`config.mk`:
```
export PLATFORM = asap7
export DESIGN_NAME = control_multicycle_32_flat
export DESIGN_NICKNAME = d
export VERILOG_FILES = /design/src/rtl/control_multicycle_32_if.sv /design/src/rtl/control_multicycle_32.sv /design/src/flat_wrapper.sv
export SDC_FILE = /design/constraint.sdc
export NUM_CORES = 1
export LEC_CHECK = 0
export ABC_CLOCK_PERIOD_IN_PS = 1030
export BUFFER_PORTS_ARGS = -buffer_cell BUFx2_ASAP7_75t_R
export CAP_MARGIN = 40
export CORE_UTILIZATION = 36
export CORNER = WC
export CTS_CLUSTER_DIAMETER = 20
export DETAILED_ROUTE_END_ITERATION = 8
export PLACE_DENSITY = 0.58
export SYNTH_ARGS = -nofsm -noshare
export SYNTH_HDL_FRONTEND = slang
export SYNTH_SLANG_ARGS = --single-unit
```
`constraint.sdc`:
```
# times in ps, capacitances in fF
create_clock -name clk -period 1030 [get_ports clk]
set_input_delay 309 -clock clk [delete_from_list [all_inputs] [get_ports clk]]
set_output_delay 309 -clock clk [all_outputs]
set_load 1 [all_outputs]
```
`src/rtl/control_multicycle_32_if.sv`:
```
// Bundles the instruction-register, memory handshake and datapath strobe signals of the multi-cycle MIPS controller.
// No logic or latency of its own; purely a signal bundle.
// The controller uses the slave view; the datapath and memory side use the master view.
interface control_multicycle_32_if #(
  parameter int CNT_W = 32
);
  logic [5:0]       opcode;
  logic [5:0]       funct;
  logic             mem_ready;
  logic             zero;
  logic             pc_write;
  logic             ir_write;
  logic             iord;
  logic             mem_read;
  logic             mem_write;
  logic [1:0]       mem_toreg;
  logic [1:0]       reg_dst;
  logic             reg_write;
  logic             alu_src_a;
  logic [1:0]       alu_src_b;
  logic [1:0]       alu_op;
  logic [1:0]       pc_source;
  logic [3:0]       state;
  logic             instr_done;
  logic [CNT_W-1:0] retired;
  logic             err_illegal_opcode;
  logic             err_mem_timeout;

  modport master (
    output opcode, funct, mem_ready, zero,
    input  pc_write, ir_write, iord, mem_read, mem_write, mem_toreg, reg_dst,
           reg_write, alu_src_a, alu_src_b, alu_op, pc_source, state,
           instr_done, retired, err_illegal_opcode, err_mem_timeout
  );

  modport slave (
    input  opcode, funct, mem_ready, zero,
    output pc_write, ir_write, iord, mem_read, mem_write, mem_toreg, reg_dst,
           reg_write, alu_src_a, alu_src_b, alu_op, pc_source, state,
           instr_done, retired, err_illegal_opcode, err_mem_timeout
  );
endinterface

```
`src/rtl/control_multicycle_32.sv`:
```
// Multi-cycle MIPS control FSM: sequences fetch/decode/execute/memory/writeback, with memory timeout trap and retire counter.
// Per instruction (mem_ready on first try): lw 5 cycles; sw, R-type, addi 4; beq, bne, j, jal, jr 3.
// Memory states stall on mem_ready low; after TIMEOUT stalled cycles the FSM traps until rst.
module control_multicycle_32 #(
  parameter int TIMEOUT = 15,
  parameter int CNT_W   = 32
) (
  input  logic                    clk,
  input  logic                    rst,
  control_multicycle_32_if.slave  ctrl_if
);

  typedef enum logic [3:0] {
    S_FETCH   = 4'd0,
    S_DECODE  = 4'd1,
    S_MEMADDR = 4'd2,
    S_MEMRD   = 4'd3,
    S_MEMWB   = 4'd4,
    S_MEMWR   = 4'd5,
    S_EXEC    = 4'd6,
    S_ALUWB   = 4'd7,
    S_BRANCH  = 4'd8,
    S_JUMP    = 4'd9,
    S_JAL     = 4'd10,
    S_ADDIEX  = 4'd11,
    S_ADDIWB  = 4'd12,
    S_TRAP    = 4'd15
  } state_t;

  localparam logic [5:0] OP_RTYPE = 6'b000000;
  localparam logic [5:0] OP_J     = 6'b000010;
  localparam logic [5:0] OP_JAL   = 6'b000011;
  localparam logic [5:0] OP_BEQ   = 6'b000100;
  localparam logic [5:0] OP_BNE   = 6'b000101;
  localparam logic [5:0] OP_ADDI  = 6'b001000;
  localparam logic [5:0] OP_LW    = 6'b100011;
  localparam logic [5:0] OP_SW    = 6'b101011;
  localparam logic [5:0] FN_JR    = 6'b001000;

  // The wait counter holds the number of stalled cycles already spent; the
  // stall that would bring it to TIMEOUT is the one that traps.
  localparam logic [7:0] WAIT_LAST = 8'(TIMEOUT - 1);

  state_t           state_q, state_d;
  logic [7:0]       wait_q, wait_d;
  logic [CNT_W-1:0] retired_q;
  logic             err_illegal_q, err_timeout_q;
  logic             set_illegal, set_timeout;
  logic             in_mem_state;

  logic pc_write_raw, ir_write_raw, mem_read_raw, mem_write_raw;
  logic reg_write_raw, instr_done_raw;
  logic iord, alu_src_a;
  logic [1:0] mem_toreg, reg_dst, alu_src_b, alu_op, pc_source;

  assign in_mem_state = (state_q == S_FETCH) || (state_q == S_MEMRD) || (state_q == S_MEMWR);

  // Next-state, wait counter and error-set decisions.
  always_comb begin
    state_d     = state_q;
    wait_d      = 8'd0;
    set_illegal = 1'b0;
    set_timeout = 1'b0;
    case (state_q)
      S_FETCH:   if (ctrl_if.mem_ready) state_d = S_DECODE;
      S_DECODE: begin
        case (ctrl_if.opcode)
          OP_LW, OP_SW:    state_d = S_MEMADDR;
          OP_RTYPE:        state_d = S_EXEC;
          OP_ADDI:         state_d = S_ADDIEX;
          OP_BEQ, OP_BNE:  state_d = S_BRANCH;
          OP_J:            state_d = S_JUMP;
          OP_JAL:          state_d = S_JAL;
          default: begin
            state_d     = S_TRAP;
            set_illegal = 1'b1;
          end
        endcase
      end
      S_MEMADDR: state_d = (ctrl_if.opcode == OP_SW) ? S_MEMWR : S_MEMRD;
      S_MEMRD:   if (ctrl_if.mem_ready) state_d = S_MEMWB;
      S_MEMWB:   state_d = S_FETCH;
      S_MEMWR:   if (ctrl_if.mem_ready) state_d = S_FETCH;
      S_EXEC:    state_d = (ctrl_if.funct == FN_JR) ? S_FETCH : S_ALUWB;
      S_ALUWB:   state_d = S_FETCH;
      S_BRANCH:  state_d = S_FETCH;
      S_JUMP:    state_d = S_FETCH;
      S_JAL:     state_d = S_FETCH;
      S_ADDIEX:  state_d = S_ADDIWB;
      S_ADDIWB:  state_d = S_FETCH;
      S_TRAP:    state_d = S_TRAP;
      default:   state_d = S_TRAP;
    endcase
    // A stalled memory state either counts one more wait cycle or traps;
    // every other path leaves wait_d at zero, which clears it on entry.
    if (in_mem_state && !ctrl_if.mem_ready) begin
      if (wait_q == WAIT_LAST) begin
        state_d     = S_TRAP;
        set_timeout = 1'b1;
      end else begin
        wait_d = wait_q + 8'd1;
      end
    end
  end

  // Moore datapath controls decoded from state, plus the qualified strobes.
  always_comb begin
    pc_write_raw   = 1'b0;
    ir_write_raw   = 1'b0;
    mem_read_raw   = 1'b0;
    mem_write_raw  = 1'b0;
    reg_write_raw  = 1'b0;
    instr_done_raw = 1'b0;
    iord           = 1'b0;
    alu_src_a      = 1'b0;
    mem_toreg      = 2'b00;
    reg_dst        = 2'b00;
    alu_src_b      = 2'b00;
    alu_op         = 2'b00;
    pc_source      = 2'b00;
    case (state_q)
      S_FETCH: begin
        mem_read_raw = 1'b1;
        alu_src_b    = 2'b01;
        ir_write_raw = ctrl_if.mem_ready;
        pc_write_raw = ctrl_if.mem_ready;
      end
      S_DECODE:  alu_src_b = 2'b11;
      S_MEMADDR: begin
        alu_src_a = 1'b1;
        alu_src_b = 2'b10;
      end
      S_MEMRD: begin
        mem_read_raw = 1'b1;
        iord         = 1'b1;
      end
      S_MEMWB: begin
        reg_write_raw  = 1'b1;
        mem_toreg      = 2'b01;
        instr_done_raw = 1'b1;
      end
      S_MEMWR: begin
        mem_write_raw  = 1'b1;
        iord           = 1'b1;
        instr_done_raw = ctrl_if.mem_ready;
      end
      S_EXEC: begin
        alu_src_a = 1'b1;
        alu_op    = 2'b10;
        if (ctrl_if.funct == FN_JR) begin
          pc_write_raw   = 1'b1;
          pc_source      = 2'b11;
          instr_done_raw = 1'b1;
        end
      end
      S_ALUWB: begin
        reg_write_raw  = 1'b1;
        reg_dst        = 2'b01;
        instr_done_raw = 1'b1;
      end
      S_BRANCH: begin
        alu_src_a      = 1'b1;
        alu_op         = 2'b01;
        pc_source      = 2'b01;
        // opcode[0] distinguishes bne from beq, inverting the zero test.
        pc_write_raw   = ctrl_if.zero ^ ctrl_if.opcode[0];
        instr_done_raw = 1'b1;
      end
      S_JUMP: begin
        pc_write_raw   = 1'b1;
        pc_source      = 2'b10;
        instr_done_raw = 1'b1;
      end
      S_JAL: begin
        pc_write_raw   = 1'b1;
        pc_source      = 2'b10;
        reg_write_raw  = 1'b1;
        reg_dst        = 2'b10;
        mem_toreg      = 2'b10;
        instr_done_raw = 1'b1;
      end
      S_ADDIEX: begin
        alu_src_a = 1'b1;
        alu_src_b = 2'b10;
      end
      S_ADDIWB: begin
        reg_write_raw  = 1'b1;
        instr_done_raw = 1'b1;
      end
      default: begin
        // TRAP and unused codes: no strobes, every mux parked at all-ones.
        iord      = 1'b1;
        alu_src_a = 1'b1;
        mem_toreg = 2'b11;
        reg_dst   = 2'b11;
        alu_src_b = 2'b11;
        alu_op    = 2'b11;
        pc_source = 2'b11;
      end
    endcase
  end

  // State register and wait counter.
  always_ff @(posedge clk) begin
    if (rst) begin
      state_q <= S_FETCH;
      wait_q  <= 8'd0;
    end else begin
      state_q <= state_d;
      wait_q  <= wait_d;
    end
  end

  // Retired-instruction counter and sticky error flags.
  always_ff @(posedge clk) begin
    if (rst) begin
      retired_q     <= '0;
      err_illegal_q <= 1'b0;
      err_timeout_q <= 1'b0;
    end else begin
      if (instr_done_raw) retired_q <= retired_q + CNT_W'(1);
      if (set_illegal)    err_illegal_q <= 1'b1;
      if (set_timeout)    err_timeout_q <= 1'b1;
    end
  end

  // Strobes are suppressed while rst is high so an abandoned instruction writes nothing.
  assign ctrl_if.pc_write           = pc_write_raw & ~rst;
  assign ctrl_if.ir_write           = ir_write_raw & ~rst;
  assign ctrl_if.mem_read           = mem_read_raw & ~rst;
  assign ctrl_if.mem_write          = mem_write_raw & ~rst;
  assign ctrl_if.reg_write          = reg_write_raw & ~rst;
  assign ctrl_if.instr_done         = instr_done_raw & ~rst;
  assign ctrl_if.iord               = iord;
  assign ctrl_if.alu_src_a          = alu_src_a;
  assign ctrl_if.mem_toreg          = mem_toreg;
  assign ctrl_if.reg_dst            = reg_dst;
  assign ctrl_if.alu_src_b          = alu_src_b;
  assign ctrl_if.alu_op             = alu_op;
  assign ctrl_if.pc_source          = pc_source;
  assign ctrl_if.state              = state_q;
  assign ctrl_if.retired            = retired_q;
  assign ctrl_if.err_illegal_opcode = err_illegal_q;
  assign ctrl_if.err_mem_timeout    = err_timeout_q;

endmodule

```
`src/flat_wrapper.sv`:
```
// flat-port wrapper written by rule: the top's interface ports become plain ports
module control_multicycle_32_flat 
#(
  parameter int TIMEOUT = 15,
  parameter int CNT_W   = 32
)
  (clk, rst, ctrl_if_opcode, ctrl_if_funct, ctrl_if_mem_ready, ctrl_if_zero, ctrl_if_pc_write, ctrl_if_ir_write, ctrl_if_iord, ctrl_if_mem_read, ctrl_if_mem_write, ctrl_if_mem_toreg, ctrl_if_reg_dst, ctrl_if_reg_write, ctrl_if_alu_src_a, ctrl_if_alu_src_b, ctrl_if_alu_op, ctrl_if_pc_source, ctrl_if_state, ctrl_if_instr_done, ctrl_if_retired, ctrl_if_err_illegal_opcode, ctrl_if_err_mem_timeout);
  control_multicycle_32_if #(.CNT_W(CNT_W)) ctrl_if_i ();
  input  logic clk;
  input  logic rst;
  input wire logic [$bits(ctrl_if_i.opcode)-1:0] ctrl_if_opcode;
  input wire logic [$bits(ctrl_if_i.funct)-1:0] ctrl_if_funct;
  input wire logic [$bits(ctrl_if_i.mem_ready)-1:0] ctrl_if_mem_ready;
  input wire logic [$bits(ctrl_if_i.zero)-1:0] ctrl_if_zero;
  output wire logic [$bits(ctrl_if_i.pc_write)-1:0] ctrl_if_pc_write;
  output wire logic [$bits(ctrl_if_i.ir_write)-1:0] ctrl_if_ir_write;
  output wire logic [$bits(ctrl_if_i.iord)-1:0] ctrl_if_iord;
  output wire logic [$bits(ctrl_if_i.mem_read)-1:0] ctrl_if_mem_read;
  output wire logic [$bits(ctrl_if_i.mem_write)-1:0] ctrl_if_mem_write;
  output wire logic [$bits(ctrl_if_i.mem_toreg)-1:0] ctrl_if_mem_toreg;
  output wire logic [$bits(ctrl_if_i.reg_dst)-1:0] ctrl_if_reg_dst;
  output wire logic [$bits(ctrl_if_i.reg_write)-1:0] ctrl_if_reg_write;
  output wire logic [$bits(ctrl_if_i.alu_src_a)-1:0] ctrl_if_alu_src_a;
  output wire logic [$bits(ctrl_if_i.alu_src_b)-1:0] ctrl_if_alu_src_b;
  output wire logic [$bits(ctrl_if_i.alu_op)-1:0] ctrl_if_alu_op;
  output wire logic [$bits(ctrl_if_i.pc_source)-1:0] ctrl_if_pc_source;
  output wire logic [$bits(ctrl_if_i.state)-1:0] ctrl_if_state;
  output wire logic [$bits(ctrl_if_i.instr_done)-1:0] ctrl_if_instr_done;
  output wire logic [$bits(ctrl_if_i.retired)-1:0] ctrl_if_retired;
  output wire logic [$bits(ctrl_if_i.err_illegal_opcode)-1:0] ctrl_if_err_illegal_opcode;
  output wire logic [$bits(ctrl_if_i.err_mem_timeout)-1:0] ctrl_if_err_mem_timeout;
  assign ctrl_if_i.opcode = ctrl_if_opcode;
  assign ctrl_if_i.funct = ctrl_if_funct;
  assign ctrl_if_i.mem_ready = ctrl_if_mem_ready;
  assign ctrl_if_i.zero = ctrl_if_zero;
  assign ctrl_if_pc_write = ctrl_if_i.pc_write;
  assign ctrl_if_ir_write = ctrl_if_i.ir_write;
  assign ctrl_if_iord = ctrl_if_i.iord;
  assign ctrl_if_mem_read = ctrl_if_i.mem_read;
  assign ctrl_if_mem_write = ctrl_if_i.mem_write;
  assign ctrl_if_mem_toreg = ctrl_if_i.mem_toreg;
  assign ctrl_if_reg_dst = ctrl_if_i.reg_dst;
  assign ctrl_if_reg_write = ctrl_if_i.reg_write;
  assign ctrl_if_alu_src_a = ctrl_if_i.alu_src_a;
  assign ctrl_if_alu_src_b = ctrl_if_i.alu_src_b;
  assign ctrl_if_alu_op = ctrl_if_i.alu_op;
  assign ctrl_if_pc_source = ctrl_if_i.pc_source;
  assign ctrl_if_state = ctrl_if_i.state;
  assign ctrl_if_instr_done = ctrl_if_i.instr_done;
  assign ctrl_if_retired = ctrl_if_i.retired;
  assign ctrl_if_err_illegal_opcode = ctrl_if_i.err_illegal_opcode;
  assign ctrl_if_err_mem_timeout = ctrl_if_i.err_mem_timeout;
  control_multicycle_32 #(.TIMEOUT(TIMEOUT), .CNT_W(CNT_W)) u_core (.clk(clk), .rst(rst), .ctrl_if(ctrl_if_i));
endmodule
```
## Word-level counts from Yosys, hierarchy flattened

Index checks and enable logic that the tools add are counted.

| word-level totals | value |
|---|---|
| logic and storage cells | 87 |
| bits in registers | 46 |
| output and inout port bits | 56 |
| input port bits | 16 |

| cells by class | value |
|---|---|
| mux-type cells | 28 |
| equal/unequal tests | 21 |
| bitwise logic cells | 9 |
| add/subtract/negate cells | 2 |
| reductions and logical operators | 22 |

Operators by type and width:

| cell | number |
|---|---|
| OR reduction 11 bit | 4 |
| adder 32 x 1 -> 32 bit, second input constant | 1 |
| case mux 4 bit (8 select lines) | 1 |
| OR reduction 9 bit | 3 |
| case mux 2 bit (3 select lines) | 4 |
| case mux 4 bit (6 select lines) | 1 |
| equality test 4 bit, second input constant | 5 |
| 2-to-1 mux 4 bit | 5 |
| equality test 4 x 3 -> 1 bit, second input constant | 4 |
| equality test 6 x 2 -> 1 bit, second input constant | 2 |
| equality test 6 x 3 -> 1 bit, second input constant | 2 |
| equality test 6 x 4 -> 1 bit, second input constant | 2 |
| equality test 6 bit, second input constant | 2 |
| 2-to-1 mux 1 bit | 11 |
| OR reduction 2 bit | 5 |
| adder 8 x 1 -> 8 bit, second input constant | 1 |
| equality test 4 x 2 -> 1 bit, second input constant | 2 |
| equality test 8 x 4 -> 1 bit, second input constant | 1 |
| case mux 2 bit (4 select lines) | 1 |
| OR reduction 8 bit | 1 |
| AND 1 bit | 6 |
| logical NOT 6 bit | 1 |
| 2-to-1 mux 3 bit | 2 |
| OR reduction 6 bit | 1 |
| 12 further kinds | 14 |

## Logic depth before layout (Yosys ltp)

| logic depth | value |
|---|---|
| word-level depth | 6 |
| depth in mapped cells | 8 |
| depth with buffers taken out | 6 |

## Worst setup path after synthesis

OpenSTA, ideal clock, no wires.

| timing path | value |
|---|---|
| path type | input-to-output |
| start | input port ctrl_if_funct[1] |
| end | output port ctrl_if_instr_done |
| stages | 6 |
| slack | 100.5 ps |
| buffers on the path | 1 |
| data required time | 721.0 ps |
| arrival time | 620.5 ps |
| cells stage by stage | OR4x1 OR3x1 OA22x2 BUFx2 NAND2x1 AND2x2 |

| between the ends | value |
|---|---|
| longest elaborated chain between the ends | 4 |

Ends and longest elaborated chain:

| what | line | source |
|---|---|---|
| from (decl) | flat_wrapper.sv:12 | `input wire logic [$bits(ctrl_if_i.funct)-1:0] ctrl_if_funct;` |
| equality test 6 x 4 -> 1 bit | control_multicycle_32.sv:150 | `if (ctrl_if.funct == FN_JR) begin` |
| 2-to-1 mux 1 bit | control_multicycle_32.sv:150 |  |
| case mux 1 bit (3 select lines) | control_multicycle_32.sv:121 | `case (state_q)` |
| AND 1 bit | control_multicycle_32.sv:233 | `assign ctrl_if.instr_done = instr_done_raw & ~rst;` |
| to (decl) | flat_wrapper.sv:28 | `output wire logic [$bits(ctrl_if_i.instr_done)-1:0] ctrl_if_instr_done;` |

Every way passes these cells.

## Worst setup path after layout

Ends and elaborated chain as after synthesis.

==> impl_summary.md <==
Run status
The run finished with clean final reports.

CTS
After clock tree synthesis, the clock-pin slew on the worst setup and hold paths is 39 ps. The source-to-sink clock delay at the later pin of the worst-skew pair is between 80 and 90 ps. The clock sink count is 46.

The number of H-tree levels is 2. In this run, post-CTS repair resized a total of 0 instances. The maximum number of buffers from clock root to sink is 2. Clock tree synthesis selected as its root buffer the cell BUFx4. The total of hold buffers inserted after clock tree synthesis is 0. The number of buffers added by the clock tree synthesis step is 5. The post-CTS setup buffer count is 0.

TritonCTS built the clock tree.

Detailed routing
Dividing the detail-routed wire length by the instance count gives 1.84 µm. The total number of vias is 3357. The DRC violations left is 0.

The count of nets left with antenna violations once routing finished came out at 0. The detailed router put a total of 380 µm of wire on M2. The iteration count of the initial detailed-routing pass is 3. After the first detailed-routing iteration, the DRC count stood at 85. The wire length reported by the detailed router is 936 µm. The amount of wire on M4 after detailed routing is slightly below 80 µm. Using the TritonRoute via totals, the vias-per-cell ratio works out to 6.61. The M3 wire length is approximately 450 µm.

Finish
The final net count is 443. 0 antenna diodes ended up in the layout. Cells with a size suffix above 1 make up a little under two fifths of the layout. The area growth from synthesis to layout is 16.1%.

Synth
Of all flip-flops after synthesis, the portion carrying an async set or reset was 0%. The number of synthesized register bits is 46. The number of nets in the synthesized netlist is 384. The area of the mapped netlist is about 44 µm². Among all flip-flop cells after synthesis, the most frequent one is DFFHQNx1. The number of warning messages in the yosys log is 1. The number of different library cells used by synthesis comes to 30. Synthesis handed over a netlist of roughly 370 instances. A synthesized cell averages roughly 0.12 µm².

Sequential cells were found to cover 30.7% of the synthesized design area.

Die
The floorplan has 40 rows. In this run the standard cell core region covers 118 µm². In this run the count of I/O pins placed on the die edge is 72. The starting density of the core is roughly 37%. The die is 13.0 µm tall. From left edge to right edge, the die measures about 13 µm. The area of the die is between 150 and 200 µm².

Critical path
The critical path endpoint category is an output port. Data on the critical path is required at its endpoint by 721 ps. The maximum fanout along the worst path is 5. STA classifies the critical path startpoint as a primary input.

The startpoint identified for the worst register-to-register timing path is u_core.ctrl_if.state[3]. The critical path arrival is 610 ps. The startpoint of the most critical setup path is ctrl_if_funct[1]. The critical path is of the primary input to output port type.

Timing
Setup violations remaining at the end of the flow were counted as 0. The number of pins exceeding their max-slew limit in the final report was 0. For the finished layout, the period the worst path requires is 919 ps. Setup slack closes at 111 ps.

For this run, the top clock speed supported by timing is 1090 MHz. The relative max-transition margin is about a fifth. The number of failing hold endpoints at the final stage is 0.

The transition time at the pin with the least slew margin is 256 ps. After routing, the total negative slack on setup checks comes to 0 ps. Between clock sinks in the finished design, the worst skew comes to 5.13 ps. The worst path uses approximately nine tenths of the clock period. Setup repair after global routing left no endpoint under its margin.

Job
The number of max-capacitance violations reported is 0.

GRT
Entering global routing, the biggest net connects 26 pins. The first-pass GRT wire length is 1.49 mm. The total overflow left after global routing is 0. The number of global-route vias before repair is 3174.

The all-layer global routing usage is between 6 and 7%.

Worst hold path
The launch instance of the worst min-delay path is u_core.ctrl_if.err_illegal_opcode. The classification of the worst-slack hold path is flip-flop to flip-flop.

Placement
The final weighted congestion in routability-driven placement is between 0.5 and 0.6. After legalization and detailed placement, the total HPWL measured 701 µm. Before CTS, the worst setup slack after placement is 111 ps. The number of I/O port buffers is 71.

Power and ir drop
The leakage component of the power is 0.687 µW. Across the VDD grid, the largest voltage drop is 0.868 mV. For this design the ratio of total power to cell area is between 2000 and 3000 nW/µm².
[per-layer routing]
layer | global-route usage [%] | share of wire (%) | up-vias
M7 | 0 | 0 | -
M6 | 0 | 0 | 0
M5 | 1.73 | 3.1 | 0
M4 | 2.61 | 8.3 | 36
M3 | 13.2 | 48 | 151
M2 | 15.5 | 41 | 1800
M1 | - | - | 1370
[synthesized netlist by cell type, drive strengths merged (3+ instances only)]
| master | count | share of area [%] |
|---|---|---|
| INV | 48 | 4.8 |
| DFFHQN | 46 | 31 |
| OR3 | 29 | 5.8 |
| AND2 | 25 | 5.0 |
| BUF | 25 | 4.2 |
| AO21 | 23 | 4.6 |
| XNOR2 | 21 | 7.7 |
| OR4 | 20 | 4.7 |
| AND3 | 18 | 3.6 |
| NAND2 | 18 | 3.6 |
| AOI21 | 17 | 4.5 |
| NOR2 | 14 | 2.8 |
| OA21 | 11 | 2.6 |
| OAI21 | 9 | 2.4 |
| OR2 | 9 | 1.8 |
| OR5 | 7 | 1.9 |
| OA211 | 5 | 1.3 |
| AOI211 | 4 | 1.6 |
| NOR3 | 4 | 1.5 |
| OAI22 | 3 | 1.0 |
[per-stage QoR]
step / power, µW / cells / hold WS [ps] / area, µm² / util [%]
finish: 139 / 508 / 81.0 / 50.8 / 42.9
global route: 145 / 508 / 86.7 / 50.8 / 42.9
CTS: 140 / 508 / 82.0 / 50.8 / 42.9
detailed placement: 116 / 500 / 80.5 / 49.8 / 42.1
global placement: 116 / 500 / 80.3 / 49.8 / 42.1
floorplan: 102 / 368 / 76.4 / 43.7 / -
[layout by cell type (no fill, tap or decap), drive strengths merged]
cell type  instances
BUF               85
INV               48
DFFHQN            46
OR3               29
AND2              25
AO21              23
XNOR2             21
OR4               20
NAND2             18
AND3              18
AOI21             17
NOR2              14
OA21              11
OR2                9
OAI21              9
OR5                7
OA211              5
NOR3               4
AOI211             4
OAI22              3
AND4               2
AO32               2
AND5               2
XOR2               2
OA22               1
AO221              1
AO211              1
AOI221             1
[logic make-up after synthesis]
family / after synthesis / share of synthesized area (%)
AO/OA/AOI/OAI: 78 / 20.2
buffers and inverters: 73 / 9.00
XOR/XNOR: 23 / 8.44
AND/OR/NAND/NOR: 148 / 31.6
flip-flops: 46 / 30.7
[critical path, cell delays in order]
cell     delay (ps)
BUFx2            23
OR4x1            57
OR3x1            72
OA22x2           57
NAND2x1          27
AND2x2           36
BUFx2            29
[final timing paths]
| check | endpoint | depth (start not counted) | slack, ps |
|---|---|---|---|
| setup / recovery | ctrl_if_instr_done | 7 | 111 |
| hold / removal | u_core.ctrl_if.err_illegal_opcode | 1 | 81 |
| setup reg to reg | u_core.ctrl_if.retired[26] | 7 | 372 |
| hold reg to reg | u_core.ctrl_if.err_illegal_opcode | 1 | 81 |
[layout make-up]
type	instances	area (µm²)
Inverter	48	2.11
Tap cell	80	2.33
Fill cell	667	67.6
Multi-Input combinational cell	249	26.4
Sequential cell	46	13.4
Clock buffer	8	0.904
Timing Repair Buffer	77	5.61
[where the power goes]
part | switching, µW | internal (µW) | leakage [µW]
sequential | 6.11 | 46.1 | 0.117
clock | 12.9 | 12.2 | 0.0153
combinational | 33.2 | 27.8 | 0.555
total | 52.2 | 86.1 | 0.687
[sequential cells by signal, indices dropped and copies added, names as in the netlist]
register and cells:
u_core.ctrl_if.err_illegal_opcode 1, u_core.ctrl_if.retired 32, u_core.ctrl_if.err_mem_timeout 1, u_core.ctrl_if.state 4, u_core.wait_q 8
Power figures use the tool's default switching activity.
